[config.mk]
export PLATFORM = asap7
export DESIGN_NAME = mux_scan_n
export DESIGN_NICKNAME = d
export VERILOG_FILES = /design/src/rtl/mux_scan_n.sv
export SDC_FILE = /design/constraint.sdc
export NUM_CORES = 1
export LEC_CHECK = 0
export BUFFER_PORTS_ARGS = -buffer_cell BUFx2_ASAP7_75t_R
export CORE_MARGIN = 1
export CORE_UTILIZATION = 30
export CORNER = WC
export DETAILED_ROUTE_END_ITERATION = 7
export PLACE_DENSITY_LB_ADDON = 0.2
export SYNTH_ARGS = -nofsm -noshare
export SYNTH_HDL_FRONTEND = slang
export SYNTH_SLANG_ARGS = --single-unit
[constraint.sdc]
# times in ps, capacitances in fF
create_clock -name clk -period 1270 [get_ports clk]
set_input_delay 381 -clock clk [delete_from_list [all_inputs] [get_ports clk]]
set_output_delay 381 -clock clk [all_outputs]
set_load 5 [all_outputs]
[src/rtl/mux_scan_n.sv]
// Registered N-channel, W-bit selector: manual channel select or masked round-robin
// scan with a fixed dwell per channel, plus wrap and bad-select pulses.
module mux_scan_n #(
  parameter int WIDTH    = 8,
  parameter int CHANNELS = 8,
  parameter int SEL_W    = $clog2(CHANNELS),
  parameter int DWELL    = 4
) (
  input  logic                       clk,
  input  logic                       rst_n,
  input  logic [CHANNELS*WIDTH-1:0]  data_in,
  input  logic [SEL_W-1:0]           sel,
  input  logic                       load,
  input  logic                       mode,
  input  logic [CHANNELS-1:0]        ch_mask,
  output logic [WIDTH-1:0]           y,
  output logic [SEL_W-1:0]           y_ch,
  output logic                       y_valid,
  output logic                       wrap,
  output logic                       sel_err
);

  localparam int CNT_W = (DWELL > 1) ? $clog2(DWELL) : 1;
  localparam logic [CNT_W-1:0] LAST_CNT = CNT_W'(DWELL - 1);
  localparam logic [SEL_W:0] CH_LIM = (SEL_W + 1)'(CHANNELS);

  logic [SEL_W-1:0] r_curSel;
  logic [CNT_W-1:0] r_dwellCnt;
  logic             r_modeQ;
  logic [WIDTH-1:0] r_y;
  logic [SEL_W-1:0] r_yCh;
  logic             r_yValid;
  logic             r_wrap;
  logic             r_selErr;

  logic [WIDTH-1:0] w_chData [CHANNELS];
  logic [SEL_W-1:0] w_target;
  logic [SEL_W-1:0] w_idx;
  logic             w_found;

  for (genvar g = 0; g < CHANNELS; g++) begin : g_unpack
    assign w_chData[g] = data_in[g*WIDTH +: WIDTH];
  end

  // Circular search from cur_sel+1; cur_sel itself is the last candidate.
  always_comb begin
    w_target = r_curSel;
    w_found  = 1'b0;
    w_idx    = '0;
    for (int k = 1; k <= CHANNELS; k++) begin
      w_idx = SEL_W'((int'(r_curSel) + k) % CHANNELS);
      if (!w_found && ch_mask[w_idx]) begin
        w_found  = 1'b1;
        w_target = w_idx;
      end
    end
  end

  always_ff @(posedge clk or negedge rst_n) begin
    if (!rst_n) begin
      r_curSel   <= '0;
      r_dwellCnt <= '0;
      r_modeQ    <= 1'b0;
      r_y        <= '0;
      r_yCh      <= '0;
      r_yValid   <= 1'b0;
      r_wrap     <= 1'b0;
      r_selErr   <= 1'b0;
    end else begin
      r_modeQ  <= mode;
      r_wrap   <= 1'b0;
      r_selErr <= 1'b0;
      r_y      <= w_chData[r_curSel];
      r_yCh    <= r_curSel;
      r_yValid <= mode ? ch_mask[r_curSel] : 1'b1;
      // A mode change restarts the dwell so a fresh scan holds the current channel fully.
      if (mode != r_modeQ) begin
        r_dwellCnt <= '0;
      end else if (!mode) begin
        r_dwellCnt <= '0;
        if (load) begin
          if ({1'b0, sel} < CH_LIM) r_curSel <= sel;
          else                      r_selErr <= 1'b1;
        end
      end else if (!w_found) begin
        r_dwellCnt <= '0;
      end else if (r_dwellCnt == LAST_CNT) begin
        r_dwellCnt <= '0;
        r_curSel   <= w_target;
        r_wrap     <= (w_target <= r_curSel);
      end else begin
        r_dwellCnt <= r_dwellCnt + CNT_W'(1);
      end
    end
  end

  assign y       = r_y;
  assign y_ch    = r_yCh;
  assign y_valid = r_yValid;
  assign wrap    = r_wrap;
  assign sel_err = r_selErr;

endmodule
==> results of run 1 <==
-- layout make-up --
| class | instances | area, sq um | area share |
|---|---|---|---|
| tie cells | 20 | 0.875 | 0.0201 |
| repair buffers | 94 | 6.87 | 0.158 |
| multi-input cells | 238 | 24.7 | 0.567 |
| well taps | 78 | 2.27 | 0.0522 |
| inverters | 28 | 1.25 | 0.0288 |
| flip-flops and latches | 19 | 7.20 | 0.165 |
| clock buffers | 4 | 0.379 | 0.00871 |
-- worst paths after layout --
| path | start | depth (start not counted) | to | slack, ps |
|---|---|---|---|---|
| setup / recovery | ch_mask[2] | 11 | wrap | 466 |
| hold / removal | r_dwellCnt[0] | 1 | r_dwellCnt[0] | 119 |
| setup reg to reg | r_curSel[1] | 10 | wrap | 505 |
| hold reg to reg | r_dwellCnt[0] | 1 | r_dwellCnt[0] | 119 |
| max in group asynchronous | rst_n | 1 | r_curSel[2] | 918 |
| min in group asynchronous | rst_n | 1 | y_valid | 321 |
-- kinds of logic (layout without fill, tap and decap cells) --
family                    after synthesis  after routing  share of synthesized area
AOI/OAI and AO/OA                     115            115                      0.371
buffers and inverters                  49            126                     0.0904
xor gates and xnor gates                6              6                     0.0278
other                                   2             20                    0.00249
and+or+nand+nor                       117            117                      0.304
DFF                                    19             19                      0.205
-- critical path, delay by kind of cell --
kind	cells	cell delay (ps)
simple gates	6	266
compound gates	4	169
buf+inv	1	29
-- registers in the layout, summed over array words and instances (netlist names) --
register,cells
y,8
r_curSel,3
y_ch,3
r_dwellCnt,2
r_modeQ,1
wrap,1
y_valid,1
-- metrics by stage --
step / worst slack (ps) / area (sq um)
final: 466 / 43.5
after global routing: 449 / 43.5
after CTS: 469 / 43.5
after detailed placement: 387 / 43.2
after global placement: 390 / 43.2
after floorplan: 450 / 35.9
-- metal layers --
layer	wire length [um]	part of all wire
M2	336	0.36
M3	426	0.46
M4	62	0.067
M5	95	0.10
M6	0	0
M7	0	0
-- placed cells by master (no fill, tap or decap), drive strengths merged, types with 4 or more instances in the layout --
| cell type | count |
|---|---|
| TIEHI | 19 |
| OA211 | 27 |
| OR2 | 19 |
| INV | 28 |
| AO211 | 4 |
| OA21 | 12 |
| BUF | 98 |
| AO21 | 48 |
| AND3 | 11 |
| AO22 | 4 |
| AND4 | 4 |
| OAI21 | 7 |
| XNOR2 | 5 |
| NAND2 | 19 |
| DFFASRHQN | 19 |
| OR3 | 12 |
| AND2 | 44 |
-- cell usage after synthesis (2+ instances only) --
| library cell | n |
|---|---|
| BUFx12f | 2 |
| NOR2x1 | 2 |
| AOI22x1 | 3 |
| OR2x2 | 19 |
| OA21x2 | 12 |
| NAND3x1 | 2 |
| AND4x1 | 3 |
| AND2x2 | 43 |
| OR4x1 | 2 |
| BUFx2 | 17 |
| OAI21x1 | 7 |
| AO21x1 | 47 |
| OR3x1 | 12 |
| AO22x1 | 3 |
| OA211x2 | 27 |
| AND3x1 | 9 |
| NAND2x1 | 19 |
| BUFx3 | 2 |
| AO211x2 | 4 |
| XNOR2x2 | 4 |
| DFFASRHQNx1 | 19 |
| AOI211x1 | 3 |
| INVx1 | 27 |
| AND3x2 | 2 |
-- power by group through the flow --
stage | logic, W | clock network (W) | registers, W
3_5_place_dp | 0.000177 | 0 | 0.0000257
3_3_place_gp | 0.000176 | 0 | 0.0000257
2_1_floorplan | 0.000160 | 0 | 0.0000245
4_1_cts | 0.000177 | 0.00000817 | 0.0000253
6_report | 0.000177 | 0.00000793 | 0.0000252
5_1_grt | 0.000186 | 0.00000858 | 0.0000256
==> out/qor.yml, run 1 <==
outcome:
  status: "complete, no violations"
yosys:
  synth_area_leaders: "DFFASRHQNx1 20%, AO21x1 12%, AND2x2 11%"
  synth_top_area_cell: "DFFASRHQNx1"
  syn_area_per_cell_sq_um: 0.114
  synth.yosys.seq_area_share: 0.205
  ys_types: 42
  syn_area_sq_um: 35.2
  synthDominantCellAreaShare: 0.205
  synth-warning-count: 1
  synth_flop_cell: "DFFASRHQNx1"
  synthCells: 308
  async_flop_share: 1.00
  ys_ff_latch: 19
timing:
  worst_pin_slew_ps: 247
  maxSlewHeadroom: 0.229
  rsz0062_at_grt: "false"
  setup_tns_ps: 0
  fin_crit_ps: 804
  slew_violations: 0
  skew_ps: 2.77
  timing.hold.ws_ps: 119
  fmax_mhz: 1240
  finalSetupViolations: 0
  finalHoldViolCount: 0
  period_share: 0.633
pwr:
  p_seq_frac: 0.120
  switching_power_w: 0.0000954
  power_w: 0.000210
  power.density_nw_per_um2: 4810
  combinationalPowerShare: 0.842
  p_leak_nw: 434
  swShare: 0.455
  pwr-share-clk: 0.038
  peakVddDrop_mv: 2.13
  internal_power_w: 0.000114
grt:
  grt_use_total: 0.0656
  use_m3: 0.130
  overflow: 0
  grt_pass1_vias: 2937
  grt.busiest_layer: "M2"
  grt_pass1_wl_um: 1400
  grt_max_degree: 63
  use_m2: 0.139
  m4_usage: 0.0121
layout:
  diodes: 0
  fin_cells: 481
  fillers: 606
  nets: 483
  area_growth_pct: 23.9
  drive_gt1_frac: 0.543
  final_util: 0.385
cts:
  cts_hold_buf: 0
  clock-sinks: 19
  cts_setup_buffers: 0
  cts-root-buf: "BUFx4"
  htree_levels: 1
  clk_path_buf_depth: 2
  cts.reportedPaths.clkPinSlew_ps: 30
  insertion_delay_ps: 72
  postCtsResizedCells: 0
  cts_tree: "built"
  cts_buffers: 3
setup_path:
  worstSetupPathType: "primary input to flop"
  endpoint_kind: "flop"
  slowest_stage: "OR4x1"
  startpoint_type: "primary input"
  slowest_delay_ps: 73
  cp_max_fo: 4
  critPathArrivalTime_ps: 846
  path_cells: "BUFx2 -> NAND2x1 -> OA211x2 -> OR3x1 -> AND3x1 -> AND4x1 -> OR4x1 -> NAND2x1 -> OAI21x1 -> OA211x2 -> OAI22x1"
  required_ps: 1312
detailed_routing:
  drt-total-wl_um: 921
  drtAntennaViolNets: 0
  via_count: 3172
  drc: 0
  viasPerCell: 6.59
  wl_per_cell_um: 1.91
  drtIter0Drc: 92
  dr.pass1.iters: 4
floorplan:
  ioPinCount: 93
  core_sq_um: 113
  rows: 39
  die_x_um: 12.8
  initial_core_util: 0.311
  die-area_sq_um: 164
  die_h_um: 12.8
place:
  dp_hpwl_um: 713
  place.port_buffers: 91
  place_congestion: 0.517
  dp_cells: 477
worst_hold_path:
  hold_class: "flop to flop"
run:
  maxCapViolCount: 0
Note: power is estimated with default switching activity, not from simulation.
==> run 2, diff against run 1 <==
clock period = 690 ps   (was 1270 ps; I/O delays follow)
==> out/qor.yml, run 2 (synthesized netlist as in run 1, its figures left out) <==
timing:
  skew_ps: 4.25  # +1.48 ps
  slew_violations: 0  # unchanged
  fmax_mhz: 1560
  worst_pin_slew_ps: 201  # -45.6 ps
  finalSetupViolations: 0  # unchanged
  rsz0062_at_grt: "false"
  finalHoldViolCount: 0  # unchanged
  setup_tns_ps: 0  # unchanged
  setup_ws_ps: 50.0  # -416 ps
  fin_crit_ps: 640
  period_share: 0.928
  maxSlewHeadroom: 0.372  # +0.143
grt:
  grt_use_total: 0.0657  # +0.000114
  grt_max_degree: 38  # -40%
  overflow: 0  # unchanged
  grt_pass1_vias: 3023  # +2.9%
  grt_pass1_wl_um: 1410  # +0.36%
cts:
  clock-sinks: 19  # unchanged
  insertion_delay_ps: 73  # about the same
  cts_setup_buffers: 0  # unchanged
  cts-root-buf: "BUFx4"
  cts_tree: "built"
  htree_levels: 1  # unchanged
  cts_buffers: 3  # unchanged
  cts_hold_buf: 0  # unchanged
  postCtsResizedCells: 0  # unchanged
  clk_path_buf_depth: 2  # unchanged
  cts.reportedPaths.clkPinSlew_ps: 32  # +2 ps
setup_path:
  endpoint_kind: "flop"
  cp_max_fo: 33  # +29
  worstSetupPathType: "flop to flop"
  crit_path_start: "r_curSel[0]"
  startpoint_type: "flop"
  required_ps: 740  # -573 ps
  critPathArrivalTime_ps: 690  # -156 ps
  r2r_start: "r_curSel[0]"
detailed_routing:
  drtAntennaViolNets: 0  # unchanged
  viasPerCell: 6.46  # -2.0%
  dr.pass1.iters: 3  # -1
  drc: 0  # unchanged
  wl_m2_um: 309  # -8.0%
  wl_per_cell_um: 1.83  # -4.5%
  route.m3.wl_um: 428  # +0.47%
  wl_m4_um: 67  # +8.1%
  drtIter0Drc: 32  # -65%
  via_count: 3226  # +1.7%
  drt-total-wl_um: 912  # -0.98%
floorplan:
  initial_core_util: 0.311  # unchanged
  die_x_um: 12.8  # unchanged
  die_h_um: 12.8  # unchanged
  rows: 39  # unchanged
  die-area_sq_um: 164  # unchanged
  ioPinCount: 93  # unchanged
  core_sq_um: 113  # unchanged
layout:
  fillers: 634  # +4.6%
  final_cell_mix: "110 x BUFx2, 47 x AO21x1, 43 x AND2x2"
  drive_gt1_frac: 0.563  # +0.0195
  seqCellArea_sq_um: 7.20  # unchanged
  multi_input_area_sq_um: 24.7  # unchanged
  area_growth_pct: 28.3
  largest_reg_flops: 8  # unchanged
  diodes: 0  # unchanged
  final_common_cell: "BUFx2"
  nets: 501  # +3.7%
place:
  place_congestion: 0.516  # -0.17%
  place.port_buffers: 91  # unchanged
  dp_slack_ps: -0.994  # -388 ps
  dp_hpwl_um: 763  # +7.0%
pwr:
  peakVddDrop_mv: 3.93  # +85%
  internal_power_w: 0.000225  # +97%
  combinationalPowerShare: 0.843  # about the same
  power.density_nw_per_um2: 8940  # +86%
  pwr-share-clk: 0.046  # +0.008
  p_seq_frac: 0.111  # -0.009
  switching_power_w: 0.000178  # +87%
  swShare: 0.442  # -0.0133
  p_leak_nw: 460  # +6.0%
  power_w: 0.000403  # +92%
outcome:
  status: "complete, no violations"
worst_hold_path:
  hold_path_startpoint: "r_dwellCnt[0]"
  hold_class: "flop to flop"
run:
  maxCapViolCount: 0  # unchanged
==> run 2: worst max-delay path: stages (launching register included) <==
cell	delay, ps
DFFASRHQNx1	106
BUFx6f	52
AND2x2	54
AO211x2	49
AOI22x1	34
AND3x1	58
AND4x1	70
AOI211x1	26
OA221x2	71
NAND2x1	17
OA211x2	40
AO21x2	24
==> run 2: path summary, 6_finish.rpt <==
kind / endpoint / slack, ps / cells past startpoint
hold reg to reg: r_dwellCnt[0] / 118 / 1
setup / recovery: r_curSel[1] / 50 / 11
max in group asynchronous: y[7] / 513 / 1
setup reg to reg: r_curSel[1] / 50 / 11
min in group asynchronous: y_valid / 143 / 1
hold / removal: r_dwellCnt[0] / 118 / 1
==> run 2: layout make-up <==
cell class              instances  area share
clock buffers                   4      0.0113
flip-flops and latches         19       0.160
multi-input cells             238       0.547
repair buffers                112       0.184
inverters                      28      0.0278
well taps                      78      0.0504
tie cells                      20      0.0194
==> run 2: power by group through the flow <==
stage | combinational [W] | clock (W) | sequential, W
after floorplan | 0.000295 | 0 | 0.0000450
after global placement | 0.000340 | 0 | 0.0000454
after detailed placement | 0.000341 | 0 | 0.0000455
after CTS | 0.000341 | 0.0000190 | 0.0000448
after global routing | 0.000357 | 0.0000196 | 0.0000455
final | 0.000340 | 0.0000185 | 0.0000447
==> run 2: through the flow <==
stage          hold slack (ps)  utilization  instances  instance area [sq um]
3_5_place_dp               119        0.394        495                   44.6
5_1_grt                    123        0.399        499                   45.1
3_3_place_gp               118        0.394        495                   44.6
4_1_cts                    119        0.399        499                   45.1
6_report                   118        0.399        499                   45.1
2_1_floorplan              113            -        326                   35.9
==> run 2: per-layer routing <==
layer	track usage	vias up	part of all wire
M6	0	0	0
M7	0	-	0
M5	0.0456	0	0.12
M1	-	1284	-
M3	0.131	183	0.47
M4	0.0107	91	0.073
M2	0.135	1668	0.34
==> run 3, diff against run 2 <==
ABC_CLOCK_PERIOD_IN_PS = 690   (was unset)
REMOVE_ABC_BUFFERS = 1   (was unset)
==> out/qor.yml, run 3 (synthesized netlist as in run 1, its figures left out) <==
outcome:
  status: "complete, no violations"
detailed_routing:
  drtAntennaViolNets: 0  # unchanged
  drtIter0Drc: 83  # +160%
  route.m3.wl_um: 391  # -8.6%
  via_count: 3154  # -2.2%
  wl_m2_um: 343  # +11%
  drt-total-wl_um: 860  # -5.7%
  drc: 0  # unchanged
  dr.pass1.iters: 3  # unchanged
  wl_m4_um: 78  # +16%
  wl_per_cell_um: 1.70  # -6.8%
  viasPerCell: 6.25  # -3.4%
setup_path:
  worstSetupPathType: "flop to flop"
  endpoint_kind: "flop"
  r2r_start: "r_curSel[0]"
  startpoint_type: "flop"
  critPathArrivalTime_ps: 675  # -15 ps
  cp_max_fo: 9  # -73%
  rrSetupSlack_ps: 62  # +12 ps
  required_ps: 737  # -3 ps
  reg2regPathDepth: 13  # +2
  r2r-end: "wrap"
timing:
  maxSlewHeadroom: 0.407  # +0.0354
  finalHoldViolCount: 0  # unchanged
  setup_ws_ps: 61.9  # +12.0 ps
  worst_pin_slew_ps: 190  # -11.3 ps
  period_share: 0.910  # -0.0173
  rsz0062_at_grt: "false"
  fmax_mhz: 1590  # +1.9%
  fin_crit_ps: 628  # -12.0 ps
  skew_ps: 3.55  # -0.703 ps
  finalSetupViolations: 0  # unchanged
  slew_violations: 0  # unchanged
run:
  maxCapViolCount: 0  # unchanged
pwr:
  p_leak_nw: 465  # +1.2%
  peakVddDrop_mv: 2.46  # -37%
  power.density_nw_per_um2: 8870  # -0.78%
  power_w: 0.000404  # +0.25%
floorplan:
  core_sq_um: 113  # unchanged
  ioPinCount: 93  # unchanged
  die-area_sq_um: 164  # unchanged
  rows: 39  # unchanged
  die_h_um: 12.8  # unchanged
  die_x_um: 12.8  # unchanged
  initial_core_util: 0.311  # unchanged
layout:
  diodes: 0  # unchanged
  nets: 507  # +1.2%
  fin_area_sq_um: 45.6  # +1.0%
  drive_gt1_frac: 0.569  # +0.00614
  area_growth_pct: 29.7
  final_common_cell: "BUFx2"
  largest_reg_flops: 8  # unchanged
  final_cell_mix: "114 x BUFx2, 47 x AO21x1, 43 x AND2x2"
place:
  dp_hpwl_um: 720  # -5.6%
  dp_slack_ps: 0.413  # +1.41 ps
  placed_cell_area_sq_um: 45.1  # +1.0%
  place.port_buffers: 91  # unchanged
  place_congestion: 0.557  # +8.0%
worst_hold_path:
  hold_path_startpoint: "r_dwellCnt[0]"
  hold_class: "flop to flop"
  whs_endpoint: "r_dwellCnt[0]"
  holdPathStages: 1  # unchanged
cts:
  postCtsResizedCells: 0  # unchanged
  clk_path_buf_depth: 2  # unchanged
  insertion_delay_ps: 73  # about the same
  htree_levels: 1  # unchanged
  cts_buffers: 3  # unchanged
  cts.reportedPaths.clkPinSlew_ps: 31  # -2 ps
  clock-sinks: 19  # unchanged
  cts_tree: "built"
  cts-root-buf: "BUFx4"
grt:
  grt_pass1_vias: 3107  # +2.8%
  grt_max_degree: 36  # -5.3%
  grt_use_total: 0.0628  # -0.00292
  overflow: 0  # unchanged
  grt_pass1_wl_um: 1380  # -2.0%
-- run 3: cell count changes in the layout (fill, tap and decap cells not counted), sizes merged --
cell and change:
BUF +6
-- run 3: worst max-delay path, cell delays in order (launching register included) --
cell and delay, ps:
DFFASRHQNx1 95, BUFx6f 41, BUFx2 35, INVx2 34, AO211x2 68, BUFx2 37
NAND2x1 16, AO22x2 42, AND3x2 35, OR4x1 74, NAND2x1 27, OAI21x1 18
OA211x2 56, OAI22x1 19
-- run 3: what timing repair did --
item                       CTS  global route
hold buffers                 0             0
setup buffers                0             1
setup endpoints to repair    0             2
-- run 3: worst max path at each step --
stage / startpoint / end / slack, ps / cells after the start
final: r_curSel[0] / wrap / 62 / 13
after global routing: r_curSel[0] / r_curSel[1] / 34 / 13
after CTS: r_curSel[0] / r_curSel[1] / 17 / 12
after detailed placement: ch_mask[6] / wrap / 0.4 / 11
after global placement: ch_mask[6] / wrap / 5 / 11
after floorplan: r_curSel[0] / wrap / -287 / 10
-- run 3: layout make-up --
cell class | instances | area [sq um]
clock buffer | 4 | 0.379
fill | 639 | 67.6
inverter | 28 | 1.25
multi-input combinational | 238 | 24.7
sequential | 19 | 7.20
tap | 78 | 2.27
tie | 20 | 0.875
timing repair buffer | 118 | 8.91
-- run 3: routing by layer --
metal  global-route usage  vias to the layer above  share of wire
M7                      0                        -              0
M6                      0                        0              0
M5                 0.0181                        0          0.055
M4                 0.0243                       52          0.091
M3                  0.119                      156           0.45
M2                  0.146                     1651           0.40
M1                      -                     1295              -
-- run 3: through the flow --
step,util,setup TNS (ps),instances,hold WS [ps]
after global placement,0.398,0,500,118
after CTS,0.401,0,504,119
after global routing,0.403,0,505,121
after detailed placement,0.398,0,500,117
final,0.403,0,505,117
after floorplan,-,-1774,305,113
-- run 3: power breakdown --
part	switching, W	leakage, nW	internal, W	total [W]
sequential	0.00000383	44.9	0.0000403	0.0000441
combinational	0.000168	414	0.000177	0.000345
clock	0.00000744	5.89	0.00000724	0.0000147
